`config.mk`:
```
export PLATFORM = ihp-sg13g2
export DESIGN_NAME = fetch_ctrl
export DESIGN_NICKNAME = d
export VERILOG_FILES = /design/src/rtl/fetch_ctrl.sv
export SDC_FILE = /design/constraint.sdc
export NUM_CORES = 1
export LEC_CHECK = 0
export BUFFER_PORTS_ARGS = -buffer_cell sg13g2_buf_4
export CAP_MARGIN = 40
export CORE_MARGIN = 17
export CORE_UTILIZATION = 40
export CTS_CLUSTER_SIZE = 8
export DETAILED_ROUTE_END_ITERATION = 7
export SLEW_MARGIN = 20
export SYNTH_ARGS = -nofsm -noshare
export SYNTH_HDL_FRONTEND = slang
export SYNTH_SLANG_ARGS = --single-unit
```
`constraint.sdc`:
```
create_clock -name clk -period 3.4 [get_ports clk]
set_clock_uncertainty 0.1 [all_clocks]
set_input_delay 0.17 -clock clk [delete_from_list [all_inputs] [get_ports clk]]
set_output_delay 0.17 -clock clk [all_outputs]
set_load 0.05 [all_outputs]
```
`src/rtl/fetch_ctrl.sv`:
```
// rtl/fetch_ctrl.sv - instruction-fetch controller: PC register, single outstanding imem read, one-entry decode buffer
module fetch_ctrl #(
    parameter logic [31:0] RESET_PC = 32'h0000_0000
) (
    input  logic        clk,
    input  logic        rst,
    input  logic        redirect,
    input  logic [31:0] redirect_pc,
    output logic        imem_req,
    output logic [31:0] imem_addr,
    input  logic        imem_ready,
    input  logic [31:0] imem_rdata,
    output logic        inst_valid,
    output logic [31:0] inst,
    output logic [31:0] inst_pc,
    input  logic        inst_ack,
    output logic [31:0] pc
);

    typedef enum logic [1:0] {
        S_FETCH   = 2'd0,
        S_BLOCKED = 2'd1,
        S_KILL    = 2'd2
    } state_t;

    state_t      r_state;
    state_t      w_next_state;
    logic [31:0] r_pc;
    logic [31:0] r_pending_pc;
    logic [31:0] r_inst;
    logic [31:0] r_inst_pc;
    logic        r_inst_valid;
    logic [31:0] w_target;

    assign w_target = {redirect_pc[31:2], 2'b00};

    always_ff @(posedge clk) begin
        if (rst) begin
            r_state <= S_FETCH;
        end else begin
            r_state <= w_next_state;
        end
    end

    always_comb begin
        w_next_state = r_state;
        case (r_state)
            S_FETCH: begin
                if (imem_ready) begin
                    w_next_state = redirect ? S_FETCH : S_BLOCKED;
                end else if (redirect) begin
                    w_next_state = S_KILL;
                end
            end
            S_BLOCKED: begin
                if (redirect || inst_ack) begin
                    w_next_state = S_FETCH;
                end
            end
            S_KILL: begin
                if (imem_ready) begin
                    w_next_state = S_FETCH;
                end
            end
            default: w_next_state = S_FETCH;
        endcase
    end

    // r_pc is frozen while a request is outstanding, so it doubles as the in-flight address in KILL
    always_comb begin
        imem_req   = (r_state == S_FETCH) || (r_state == S_KILL);
        imem_addr  = r_pc;
        inst_valid = r_inst_valid;
        inst       = r_inst;
        inst_pc    = r_inst_pc;
        pc         = r_pc;
    end

    always_ff @(posedge clk) begin
        if (rst) begin
            r_pc         <= RESET_PC;
            r_pending_pc <= 32'h0000_0000;
            r_inst       <= 32'h0000_0000;
            r_inst_pc    <= 32'h0000_0000;
            r_inst_valid <= 1'b0;
        end else begin
            case (r_state)
                S_FETCH: begin
                    if (imem_ready) begin
                        if (redirect) begin
                            r_pc         <= w_target;
                            r_inst_valid <= 1'b0;
                        end else begin
                            r_inst       <= imem_rdata;
                            r_inst_pc    <= r_pc;
                            r_inst_valid <= 1'b1;
                            r_pc         <= r_pc + 32'd4;
                        end
                    end else if (redirect) begin
                        r_pending_pc <= w_target;
                        r_inst_valid <= 1'b0;
                    end
                end
                S_BLOCKED: begin
                    if (redirect) begin
                        r_pc         <= w_target;
                        r_inst_valid <= 1'b0;
                    end else if (inst_ack) begin
                        r_inst_valid <= 1'b0;
                    end
                end
                S_KILL: begin
                    // returning data belongs to the abandoned stream; only the newest target survives
                    if (imem_ready) begin
                        r_pc <= redirect ? w_target : r_pending_pc;
                    end else if (redirect) begin
                        r_pending_pc <= w_target;
                    end
                    r_inst_valid <= 1'b0;
                end
                default: r_inst_valid <= 1'b0;
            endcase
        end
    end

endmodule

```
`ihp-sg13g2_excerpts/config.mk`:
```
# Some lines of ihp-sg13g2/config.mk
# The design's config.mk overrides what is set with ?=.
export DONT_USE_CELLS += \
sg13g2_lgcp_1 \
sg13g2_sighold \
sg13g2_slgcp_1 \
sg13g2_dfrbp_2
export IO_PLACER_V ?= Metal2
export IO_PLACER_H ?= Metal3
export CORE_MARGIN ?= 17.5
export PLACE_DENSITY ?= 0.65
export MIN_ROUTING_LAYER    ?= Metal2
export MAX_ROUTING_LAYER    ?= Metal5
```
`ihp-sg13g2_excerpts/tech.lef`:
```
# Some lines of ihp-sg13g2/lef/sg13g2_tech.lef
LAYER Metal2
  TYPE ROUTING ;
  DIRECTION VERTICAL ;
  PITCH 0.48 ;
  WIDTH 0.20 ;
END Metal2
LAYER Metal3
  TYPE ROUTING ;
  DIRECTION HORIZONTAL ;
  PITCH 0.42 ;
  WIDTH 0.20 ;
END Metal3
LAYER Metal4
  TYPE ROUTING ;
  DIRECTION VERTICAL ;
  PITCH 0.48 ;
  WIDTH 0.20 ;
END Metal4
LAYER Metal5
  TYPE ROUTING ;
  DIRECTION HORIZONTAL ;
  PITCH 0.42 ;
  WIDTH 0.20 ;
END Metal5
# Some lines of ihp-sg13g2/lef/sg13g2_stdcell.lef
SITE CoreSite
  CLASS CORE ;
  SIZE 0.48 BY 3.78 ;
END CoreSite
```
`ihp-sg13g2_excerpts/setRC.tcl`:
```
# Some lines of ihp-sg13g2/setRC.tcl
# kohm/um and pF/um, for estimates until the routed wires are extracted.
set_layer_rc -layer Metal2 -resistance 2.53519E-03 -capacitance 1.69121E-04
set_layer_rc -layer Metal3 -resistance 1.54329E-03 -capacitance 1.82832E-04
set_layer_rc -layer Metal4 -resistance 6.31424E-04 -capacitance 1.66454E-04
set_layer_rc -layer Metal5 -resistance 6.84051E-04 -capacitance 8.57431E-05
set_wire_rc -signal -resistance 2.07259E-03 -capacitance 1.73072E-04
set_wire_rc -clock -resistance 2.48603E-03 -capacitance 1.44812E-04
```
`ihp-sg13g2_excerpts/cells.lib`:
```
/* Excerpt of the cell library that the flow read, with its values unchanged. Cells: for some kinds
   of gate, the type with the most instances after synthesis of run 1. Some cells of the worst setup
   path after layout of run 1 are included. Delay tables are given for some arcs of that path, cut
   to the rows and columns near its slews and loads. Where several tables fit an arc's edges, the
   slowest sets its delay; tables that set no delay on this path are left out. Further tables are
   examples, with their first few index points only. Everything else is left out. */
/* ihp-sg13g2/lib/sg13g2_stdcell_typ_1p20V_25C.lib */
library (sg13g2_stdcell_typ_1p20V_25C) {
  delay_model : table_lookup;
  capacitive_load_unit (1,pf);
  leakage_power_unit : "1pW";
  time_unit : "1ns";
  voltage_unit : "1V";
  nom_temperature : 25;
  nom_voltage : 1.2;
  operating_conditions (sg13g2_stdcell_typ_1p20V_25C) {
    process : 1;
    temperature : 25;
    voltage : 1.2;
  }
  lu_table_template (TIMING_DELAY_7x7ds1) {
    variable_1 : input_net_transition;
    variable_2 : total_output_net_capacitance;
  }
  power_lut_template (passive_POWER_7x1ds1) {
    variable_1 : input_transition_time;
  }
  cell (sg13g2_a21oi_1) {
    area : 9.072;
    cell_leakage_power : 114.477;
    pin (Y) {
      direction : "output";
      function : "!((A1*A2)+B1)";
    }
    pin (A1) {
      direction : "input";
      capacitance : 0.00301392;
    }
    pin (A2) {
      direction : "input";
      capacitance : 0.00304949;
    }
    pin (B1) {
      direction : "input";
      capacitance : 0.00287829;
    }
  }
  cell (sg13g2_dfrbpq_1) {
    area : 48.9888;
    cell_leakage_power : 510.516;
    pin (Q) {
      direction : "output";
      function : "IQ";
      timing () {
        related_pin : "CLK";
        timing_sense : non_unate;
        timing_type : rising_edge;
        cell_rise (TIMING_DELAY_7x7ds1) {
          index_1 ("0.0186, 0.0966");
          index_2 ("0.0234, 0.039");
          values ( \
            "0.221556, 0.264872", \
            "0.259702, 0.303134" \
          );
        }
      }
    }
    pin (CLK) {
      direction : "input";
      capacitance : 0.00276968;
      internal_power () {
        rise_power (passive_POWER_7x1ds1) {
          index_1 ("0.0186, 0.0966, 0.174");
          values ( \
            "0.0110468, 0.0106605, 0.0106869" \
          );
        }
      }
    }
    pin (D) {
      direction : "input";
      capacitance : 0.00141962;
    }
    pin (RESET_B) {
      direction : "input";
      capacitance : 0.00508666;
    }
    ff (IQ,IQN) {
      clear : "RESET_B'";
      clocked_on : "CLK";
      next_state : "D";
    }
  }
  cell (sg13g2_mux2_2) {
    area : 19.9584;
    pin (X) {
      direction : "output";
      function : "(!S*A0)+(S*A1)";
      timing () {
        related_pin : "S";
        timing_sense : negative_unate;
        timing_type : combinational;
        when : "(A0 * !A1)";
        cell_fall (TIMING_DELAY_7x7ds1) {
          index_1 ("0.174, 0.3294, 0.6408");
          index_2 ("0.001, 0.0468");
          values ( \
            "0.214624, 0.293276", \
            "0.245266, 0.323874", \
            "0.28999, 0.36845" \
          );
        }
      }
    }
    pin (A0) {
      direction : "input";
      capacitance : 0.00277208;
    }
    pin (A1) {
      direction : "input";
      capacitance : 0.00287527;
    }
    pin (S) {
      direction : "input";
      capacitance : 0.00504218;
    }
  }
  cell (sg13g2_nand2_1) {
    area : 7.2576;
    cell_leakage_power : 81.2456;
    pin (Y) {
      direction : "output";
      function : "!(A*B)";
    }
    pin (A) {
      direction : "input";
      capacitance : 0.00288593;
    }
    pin (B) {
      direction : "input";
      capacitance : 0.00297812;
    }
  }
  cell (sg13g2_nand3_1) {
    area : 9.072;
    pin (Y) {
      direction : "output";
      function : "!(A*B*C)";
      timing () {
        related_pin : "C";
        timing_sense : negative_unate;
        timing_type : combinational;
        cell_fall (TIMING_DELAY_7x7ds1) {
          index_1 ("0.0186, 0.0966, 0.174, 0.3294");
          index_2 ("0.039, 0.0648, 0.108");
          values ( \
            "0.285443, 0.439264, 0.696317", \
            "0.317191, 0.471129, 0.728545", \
            "0.344842, 0.499122, 0.756678", \
            "0.395541, 0.55316, 0.811579" \
          );
        }
      }
    }
    pin (A) {
      direction : "input";
      capacitance : 0.00287977;
    }
    pin (B) {
      direction : "input";
      capacitance : 0.00300949;
    }
    pin (C) {
      direction : "input";
      capacitance : 0.00297917;
    }
  }
  cell (sg13g2_nor4_1) {
    area : 10.8864;
    pin (Y) {
      direction : "output";
      function : "!(A+B+C+D)";
      timing () {
        related_pin : "C";
        timing_sense : negative_unate;
        timing_type : combinational;
        cell_rise (TIMING_DELAY_7x7ds1) {
          index_1 ("0.3294, 0.6408");
          index_2 ("0.001, 0.0234, 0.039");
          values ( \
            "0.163263, 0.464243, 0.65016", \
            "0.196513, 0.553397, 0.750414" \
          );
        }
      }
    }
    pin (A) {
      direction : "input";
      capacitance : 0.00298675;
    }
    pin (B) {
      direction : "input";
      capacitance : 0.003003;
    }
    pin (C) {
      direction : "input";
      capacitance : 0.00297233;
    }
    pin (D) {
      direction : "input";
      capacitance : 0.00283259;
    }
  }
  cell (sg13g2_o21ai_1) {
    area : 9.072;
    cell_leakage_power : 126.64;
    pin (Y) {
      direction : "output";
      function : "!((A1+A2)*B1)";
    }
    pin (A1) {
      direction : "input";
      capacitance : 0.00337155;
    }
    pin (A2) {
      direction : "input";
      capacitance : 0.0033406;
    }
    pin (B1) {
      direction : "input";
      capacitance : 0.00320963;
    }
  }
}
```
After elaboration in Yosys (flattened, before gate mapping). Index checks and enable logic that the tools add are counted.

Register bits after elaboration: 131. Latch bits: 0. RAM bits: 0. Bits in read-only memories: 0. Input port bits: 69. Output and inout bits: 130. Logic and storage cells: 45. Memories kept: 0.

Add/sub/neg operators: 1. Multiply operators: 0. Divide/modulo/power cells: 0. $lt $le $gt $ge: 0. Equality and inequality tests: 8. Shifts and indexed selects: 0. Mux-type cells: 18. Bitwise gates (word level): 2. Reduce and logical (&&, ||, !) cells: 10.

Operators by type and width (count): 32-bit two-way mux (5); 32-bit case mux with 3 select lines (1); 32-bit by 3-bit adder with 32-bit output, second input constant (1); 2-bit two-way mux (4); 2-bit inequality test, second input constant (4); 1-bit two-way mux (6); 3-bit inequality test, second input constant (2); 2-bit case mux with 3 select lines (1); 3-bit AND reduction (2); 2-bit AND reduction (2); 4-bit AND reduction (1); 3-bit nonzero test (1); 2-bit by 1-bit == test with 1-bit output, second input constant (1); 2-bit == test, second input constant (1); 2-bit zero test (1); 1-bit logical OR (2); 1-bit inverter (2); 1-bit case mux with 2 select lines (1); 2-bit OR reduction (1).

Depth between registers and ports, before layout. Gate-level depths: netlist of run 1.

Depth in word-level cells: 4. Depth in mapped cells: 8. Gate-level depth less buffers: 5.

Least setup slack after synthesis of run 1. OpenSTA, ideal clock, no wires.

Path kind: register -> register. Start point: register r_pc[3] (netlist: imem_addr[3]). End point: register r_pc[27] (netlist: imem_addr[27]). Library setup time: 138 ps. Arrival: 1331 ps. Required time: 3162 ps. Setup slack: 1831 ps. Stages on the path, launching flop included: 9. Buffers on the path: 3. Cells stage by stage: dfrbpq_1 buf_8 and4_1 buf_8 nand3_1 buf_4 nor3_1 mux2_1 a221oi_1.

Longest elaborated chain between the ends: 4.

RTL lines: start, declared (RTL line 28) `logic [31:0] r_pc;`; start signal, assigned (RTL line 91) `r_pc <= w_target;`; start signal, assigned (RTL line 97) `r_pc <= r_pc + 32'd4;`; start signal, assigned (RTL line 106) `r_pc <= w_target;`; 32-bit by 3-bit adder with 32-bit output (RTL line 97); 32-bit two-way mux (RTL line 90) `if (redirect) begin`; 32-bit two-way mux (RTL line 89) `if (imem_ready) begin`; 32-bit case mux with 3 select lines (RTL line 87) `case (r_state)`.

No other way between the ends. The select of a mux whose other input is x is not followed. A chain may end at the register's enable or synchronous reset.

Worst setup path in the final report of run 1.
Start point: register r_pc[4] (netlist: imem_addr[4]). End point: register r_pc[31] (netlist: imem_addr[31]).

Same word-level chain as after synthesis.

Cells and area after synthesis of run 1, for the excerpt's cell types.
Cells by type: nand2_1 (count 209, area of all instances 1516.8 µm²); a21oi_1 (count 149, area of all instances 1351.7 µm²); dfrbpq_1 (count 131, area of all instances 6417.5 µm²); o21ai_1 (count 79, area of all instances 716.7 µm²); nand3_1 (count 11, area of all instances 99.8 µm²); nor4_1 (count 6, area of all instances 65.3 µm²); mux2_2 (count 1, area of all instances 20.0 µm²); types not in the excerpt (31) (count 293, area of all instances 2995.3 µm²); all cells (count 879, area of all instances 13183.1 µm²).

Cell delays on the worst setup path of the routed design of run 1. Extracted parasitics: loads include the wires, and delays are computed at the effective capacitance, not at the whole load.

Path kind: register -> register. Clock arrival at the launching flip-flop: 0.3649 ns.

Arc by arc: dfrbpq_1 (arc CLK -> Q, edge in and out rise -> rise, wire delay to the input 0.0000 ns, slew at the input 0.0245 ns, load capacitance 0.0381 pF, arc delay 0.2649 ns, output arrival 0.6298 ns); and4_1 (arc C -> X, edge in and out rise -> rise, wire delay to the input 0.0006 ns, slew at the input 0.1594 ns, load capacitance 0.0345 pF, arc delay 0.2976 ns, output arrival 0.9280 ns); nand3_1 (arc C -> Y, edge in and out rise -> fall, wire delay to the input 0.0012 ns, slew at the input 0.1562 ns, load capacitance 0.0449 pF, arc delay 0.3734 ns, output arrival 1.3026 ns); nor4_1 (arc C -> Y, edge in and out fall -> rise, wire delay to the input 0.0004 ns, slew at the input 0.3828 ns, load capacitance 0.0157 pF, arc delay 0.3721 ns, output arrival 1.6751 ns); mux2_2 (arc S -> X, edge in and out rise -> fall, wire delay to the input 0.0004 ns, slew at the input 0.3397 ns, load capacitance 0.0068 pF, arc delay 0.2566 ns, output arrival 1.9322 ns); a21oi_2 (arc A2 -> Y, edge in and out fall -> rise, wire delay to the input 0.0000 ns, slew at the input 0.0428 ns, load capacitance 0.0020 pF, arc delay 0.0624 ns, output arrival 1.9946 ns).

Arrival: 1.9946 ns. Required time: 3.5425 ns. Setup slack: 1.5479 ns.

==> impl_metrics.csv, run 1 <==
group,metric,value,unit
sta,finalSetupViolations,0,
floorplanning,rows,47,
floorplanning,die_w,216,µm
pwr,combPwrFrac,0.123,
final_layout,layout.cells.most_common_list,"nand2_1 (209), buf_4 (196), a21oi_1 (149), dfrbpq_1 (131), tiehi (131)",
route,metal2_length,16400,µm
clocking,cts_tree,"done",
route,drc,0,
route,totalWireLength,32700,µm
clocking,clockBufferDepth,3,
critical_path,critical_path_arrival,1.99,ns
pwr,p_int,3.81,mW
critical_path,worstPathCellList,"and4_1 > nand3_1 > nor4_1 > mux2_2 > a21oi_2",
critical_path,critical_path_class,"reg -> reg",
floorplanning,coreArea,0.0321,mm²
final_layout,seqCellArea,0.00642,mm²
sta,worst_pin_slew,0.383,ns
sta,clock.fmax,540,MHz
clocking,postCtsSetupRepairBufs,0,
global_route,grt_max_degree,17,
critical_path,crit_slowest_cell,"nand3_1",
final_layout,area_delta_synth_final,45.5,%
route,num_vias,7097,
global_route,grt_pass1_vias,7513,
hold_path,hp-class,"in -> reg",
synth,syn-instance-count,879,
placed_design,io_buffer_count,196,
global_route,antenna_found_initial,0,
clocking,clkTransAtPathRegs,0.02,ns
sta,final_max_slew_viol_count,0,
status,violations,"fanout limit",
floorplanning,ios,199,
final_layout,multi_input_area,0.00569,mm²
pwr,power_frac_clock,0.411,
route,viasPerCell,5.46,
synth,synth-seq-cells,131,
sta,hold_violations,0,
pwr,swShare,0.205,
sta,fin_crit_sh,0.545,
critical_path,crit_fanout,8,
pwr,power.switching,0.985,mW
status,status,"complete, but fails checks",
pwr,powerDensity,250,mW/mm²
synth,synth.distinct_cells,38,
route,routed-wl-metal4,662,µm
final_layout,drive_above_1_share,0.198,
sta,drv_fanout,1,
placed_design,dpl.hpwl,25100,µm
final_layout,n_fill_cell,1686,
sta,rsz0062_at_grt,"false",
route,drt_pass1_iterations,4,
final_layout,final_common_cell,"nand2_1",
final_layout,fin_nets,1368,
placed_design,place.gp.congestion,0.489,
pwr,seq_power_share,0.466,
final_layout,diodes,0,
critical_path,critPathCaptureType,"flip-flop",
pwr,vdd_drop_max,6.27,mV
route,wl_per_cell,25.2,µm
clocking,cts_buffers,49,
route,drt_iter0_markers,395,
route,ant_nets,0,
floorplanning,die-area,0.0465,mm²
synth,ys_seq_area_frac,0.487,
sta,max_slew_margin,0.847,
floorplanning,n_tap_cell,0,
floorplanning,start_util,0.410,
synth,synth_warnings,1,
clocking,htreeDepth,5,
global_route,grt-ovfl-total,0,
synth,syn_area,0.0132,mm²
route,route.metal3.wl,15600,µm
clocking,cts.sinks,131,
pwr,p_leak,963,nW
clocking,clk_latency,0.37,ns
critical_path,cpPeakStageDelay,0.37,ns
sta,period_needed,1.85,ns
global_route,grt_pass1_wl,49700,µm
critical_path,crit_path_start_kind,"flip-flop",
clocking,cts-root-buf,"buf_8",
floorplanning,die_h,216,µm
sta,holdWs,0.00472,ns
critical_path,r2r_setup_slack,1.55,ns
global_route,grt_use_total,0.0927,
synth,syn_area_per_cell,15.0,µm²
critical_path,required,3.54,ns
sta,finalSetupTns,0,ns
job,drv_cap,0,
layout make-up:
class,count,area share
clock buffer,49,0.0784
clock inverter,3,0.000851
inverter,17,0.00482
multi-input combinational,623,0.297
sequential,131,0.334
tie,131,0.0496
timing repair buffer,346,0.235
path summary, 6_finish.rpt:
kind / to / cells past startpoint / start
max reg2reg: imem_addr[31] / 5 / imem_addr[4]
max: imem_addr[31] / 5 / imem_addr[4]
min reg2reg: r_pending_pc[1] / 1 / r_pending_pc[1]
min: imem_addr[31] / 3 / redirect
power by group through the flow:
stage | Sequential [mW] | Clock [mW] | Combinational, mW
3_5_place_dp | 2.25 | 0 | 0.542
3_3_place_gp | 2.25 | 0 | 0.538
4_1_cts | 2.24 | 1.99 | 0.590
2_1_floorplan | 2.32 | 0 | 0.260
5_1_grt | 2.25 | 2.07 | 0.637
6_report | 2.24 | 1.97 | 0.591
per-stage QoR:
stage,power (mW),std cells,instance area (µm²),utilization,setup WS [ns]
3_3_place_gp,2.79,1184,16600,0.517,1.40
2_1_floorplan,2.58,1009,14100,-,1.83
4_1_cts,4.82,1300,19200,0.597,1.57
6_report,4.80,1300,19200,0.597,1.55
5_1_grt,4.95,1300,19200,0.597,1.44
3_5_place_dp,2.80,1184,16600,0.517,1.35
layer usage:
layer,part of all wire,GRT usage,up-vias
Metal2,0.50,0.219,3235
Metal5,0,0,-
Metal1,-,-,3767
Metal3,0.48,0.158,95
Metal4,0.020,0.000190,0
sequential cells by signal (all words and copies together) (netlist names):
name / cells
inst_pc: 32
r_state: 2
r_pending_pc: 32
inst: 32
imem_addr: 32
inst_valid: 1
synthesized netlist by cell type (all sizes together):
library cell | instances | share of area
mux2 | 5 | 0.0070
a22oi | 8 | 0.0066
tiehi | 1 | 0.00055
xor2 | 3 | 0.0033
nand3 | 11 | 0.0076
and3 | 8 | 0.0077
and4 | 7 | 0.0078
nand4 | 6 | 0.0050
nor2 | 16 | 0.0094
nor2b | 5 | 0.0037
or3 | 4 | 0.0039
or2 | 4 | 0.0028
o21ai | 79 | 0.054
a21o | 7 | 0.0067
nand3b | 10 | 0.0096
buf | 107 | 0.074
and2 | 7 | 0.0048
a221oi | 11 | 0.012
xnor2 | 11 | 0.012
dfrbpq | 131 | 0.49
nor3 | 15 | 0.011
nor4 | 10 | 0.012
a21oi | 150 | 0.10
nand2 | 210 | 0.12
nand2b | 35 | 0.024
inv | 17 | 0.0070
or4 | 1 | 0.0011
critical path: cells and delay by family, from the launching register on:
family          cells  cell delay [ns]
flops               1             0.26
mux                 1             0.26
simple gates        3             1.04
compound gates      1             0.06
cells by family after synthesis:
kind of cell              share of synthesized area
and+or+nand+nor                               0.226
AOI/OAI and AO/OA                             0.183
DFF                                           0.487
buffers and inverters                        0.0811
xor gates and xnor gates                     0.0154
muxes                                       0.00702
other                                      0.000551
repair_timing:
item                      4_1_cts  5_1_grt
resized for setup               0        0
hold endpoints to repair       84        0
hold buffers                   64        0
(Power assumes the default switching activity.)
==> inputs of run 2 (changes only) <==
--- a/config.mk
+++ b/config.mk
@@ -5,12 +5,14 @@
 export SDC_FILE = /design/constraint.sdc
 export NUM_CORES = 1
 export LEC_CHECK = 0
+export ABC_AREA = 1
 export BUFFER_PORTS_ARGS = -buffer_cell sg13g2_buf_4
 export CAP_MARGIN = 40
 export CORE_MARGIN = 17
 export CORE_UTILIZATION = 40
 export CTS_CLUSTER_SIZE = 8
 export DETAILED_ROUTE_END_ITERATION = 7
+export PLACE_DENSITY = 0.66
 export SLEW_MARGIN = 20
 export SYNTH_ARGS = -nofsm -noshare
 export SYNTH_HDL_FRONTEND = slang
==> constraint.sdc (replaced) <==
create_clock -name clk -period 1.7 [get_ports clk]
set_clock_uncertainty 0.1 [all_clocks]
set_input_delay 0.085 -clock clk [delete_from_list [all_inputs] [get_ports clk]]
set_output_delay 0.085 -clock clk [all_outputs]
set_load 0.05 [all_outputs]
==> run 2 against run 1 <==
Compared with the run above:
- the flow finishes with violations (fanout limit, setup timing)
- critical path depth grew 14
- worst hold slack gained 0.17 ns
- register-to-register slack lost 2.2 ns
- via count shrank 4.0%
- combinational power grew 150%
- synthesized cell count shrank 8.2%
- non-clock buffer count grew 62
- power grew 110%
- routed wire length shrank 6.8%
- cell count grew 0.54%
- final area grew 0.29%
==> impl_metrics.csv, run 2 <==
group,metric,value,unit
critical_path,worstPathCellList,"nand2_2 > nor3_2 > nand4_1 > buf_2 > nor3_2 > buf_1 > nand4_1 > nor3_2 > nand4_1 > buf_2 > nor3_2 > nand4_1 > nor3_2 > buf_8 > buf_1 > nand2b_1 > xnor2_1 > o21ai_1 > a21oi_1",
hold_path,hp-class,"in -> reg",
final_layout,stdcell_count,1307,
floorplanning,die_w,210,µm
sta,worst_pin_slew,0.346,ns
synth,synth-seq-cells,131,
route,drc,0,
floorplanning,die_h,210,µm
status,status,"complete, but fails checks",
global_route,antenna_found_initial,0,
pwr,vdd_drop_max,10.3,mV
final_layout,final_common_cell,"buf_4",
critical_path,cpPeakStageDelay,0.19,ns
critical_path,crit_family,"simple AND/OR/NAND/NOR gates",
floorplanning,rows,45,
route,route.metal3.wl,14300,µm
final_layout,n_fill_cell,1480,
sta,final_max_slew_viol_count,0,
sta,finalSetupTns,-6.90,ns
placed_design,place.gp.congestion,0.554,
sta,holdWs,0.173,ns
clocking,htreeDepth,5,
hold_path,hold_path_end,"r_pending_pc[7]",
sta,max_slew_margin,0.862,
sta,fin_crit_sh,1.38,
critical_path,required,1.84,ns
pwr,p_total,9.95,mW
status,violations,"fanout limit, setup timing",
route,wl_per_cell,23.3,µm
route,num_vias,6815,
synth,syn_area_per_cell,15.3,µm²
global_route,grt_pass1_wl,48200,µm
critical_path,worstPathBufferInverterCount,5,
critical_path,timing.rr.start,"imem_addr[3]",
floorplanning,die-area,0.0439,mm²
placed_design,io_buffer_count,196,
clocking,clkTransAtPathRegs,0.02,ns
clocking,clockBufferDepth,3,
global_route,grt_use_total,0.0932,
route,metal2_length,15500,µm
final_layout,fin_nets,1374,
final_layout,area_delta_synth_final,56.1,%
synth,ys_seq_area_frac,0.521,
route,ant_nets,0,
synth,synth_top_area_frac,0.521,
synth,synthMostInstantiatedCell,"o21ai_1",
route,totalWireLength,30500,µm
route,routed-wl-metal4,676,µm
floorplanning,ios,199,
final_layout,seqCellArea,0.00642,mm²
synth,post-synth-top-area-cell,"dfrbpq_1",
synth,synth_top_flop_cell,"dfrbpq_1",
clocking,cts_tree,"done",
hold_path,min_path_cells,4,
global_route,grt_max_degree,17,
critical_path,timing.rr.end,"imem_addr[29]",
hold_path,worstHoldStart,"redirect_pc[7]",
sta,drv_fanout,1,
final_layout,diodes,0,
final_layout,multi_input_area,0.00444,mm²
route,drt_iter0_markers,327,
synth,synth.distinct_cells,29,
floorplanning,n_tap_cell,0,
clocking,cts_buffers,49,
critical_path,r2r_setup_slack,-0.65,ns
synth,syn-instance-count,807,
job,drv_cap,0,
sta,finalSetupViolations,17,
sta,hold_violations,0,
floorplanning,start_util,0.414,
critical_path,critical_path_arrival,2.49,ns
critical_path,crit_path_start_kind,"flip-flop",
global_route,grt-ovfl-total,0,
sta,clock.fmax,426,MHz
sta,fin_ws,-0.649,ns
route,viasPerCell,5.21,
synth,syn_area,0.0123,mm²
final_layout,drive_above_1_share,0.231,
sta,rsz0062_at_grt,"true",
placed_design,dpl.cell_count,1169,
sta,period_needed,2.35,ns
synth,synth_warnings,1,
final_layout,layout.cells.most_common_list,"buf_4 (199), o21ai_1 (142), inv_1 (132), tiehi (131), dfrbpq_1 (127)",
critical_path,crit_slowest_cell,"dfrbpq_2",
clocking,cts.sinks,131,
synth,synth_area_leaders,"dfrbpq_1 (52%), o21ai_1 (10%), a21oi_1 (8.8%)",
critical_path,crit_top_cell,"nor3_2",
route,drt_pass1_iterations,6,
placed_design,dpl.hpwl,22600,µm
clocking,cts-root-buf,"buf_8",
floorplanning,coreArea,0.0298,mm²
clocking,clk_latency,0.37,ns
pwr,p_leak,830,nW
synth,synth_commonest_cells,"o21ai_1 (142), inv_1 (133), dfrbpq_1 (131), a21oi_1 (120), buf_1 (81)",
critical_path,critPathCaptureType,"flip-flop",
pwr,powerDensity,517,mW/mm²
critical_path,reg2reg_depth,19,
global_route,grt_pass1_vias,7179,
critical_path,crit_fanout,6,
critical_path,critical_path_class,"reg -> reg",
## run 2: how the worst max path moves through the flow
stage | startpoint | endpoint | depth (start not counted)
2_1_floorplan | imem_addr[3] | imem_addr[31] | 18
3_3_place_gp | imem_addr[3] | imem_addr[31] | 17
3_5_place_dp | imem_addr[3] | imem_addr[31] | 17
4_1_cts | imem_addr[3] | imem_addr[31] | 18
5_1_grt | imem_addr[3] | imem_addr[31] | 21
6_report | imem_addr[3] | imem_addr[29] | 19
## run 2: through the flow
step | utilization | setup slack, ns | area (µm²)
floorplan | - | -0.735 | 13300
global placement | 0.548 | -0.572 | 16300
detailed placement | 0.548 | -0.602 | 16300
CTS | 0.642 | -0.576 | 19100
global route | 0.646 | -0.874 | 19200
finish | 0.646 | -0.649 | 19200
## run 2: layout make-up
class,instances,area share
multi-input cells,448,0.231
clock buffers,50,0.0785
flip-flops and latches,131,0.334
repair buffers,408,0.267
clock inverters,3,0.000849
tie cells,131,0.0494
inverters,136,0.0395
## run 2: routing by layer
metal | vias up | part of all wire | track usage
Metal2 | 3030 | 0.51 | 0.222
Metal3 | 117 | 0.47 | 0.158
Metal4 | 0 | 0.022 | 0.000100
Metal1 | 3668 | - | -
Metal5 | - | 0 | 0
## run 2: logic make-up (layout without fill, tap and decap cells)
group	Yosys count	count (layout)	synth area share
flip-flops	131	131	0.521
buffers and inverters	227	597	0.124
AO/OA/AOI/OAI	327	327	0.265
AND/OR/NAND/NOR	110	110	0.0774
XOR/XNOR	11	11	0.0130
other	1	131	0.000589
## run 2: timing repair
item,in CTS,in global routing
setup endpoints to repair,15,25
hold buffers,69,0
pin swaps,4,6
resized for setup,8,18
setup buffers,19,12
hold endpoints to repair,98,0
## run 2: power breakdown
group | internal (mW) | switching [mW]
clock | 2.80 | 1.15
combinational | 0.577 | 0.879
sequential | 4.45 | 0.101
## run 2: worst reg2reg max path: cells and delay by family, from the launching register on
family / cells / stage delay, ns
simple gates: 11 / 1.20
buf+inv: 5 / 0.49
flops: 1 / 0.19
compound gates: 2 / 0.16
xor+xnor: 1 / 0.10
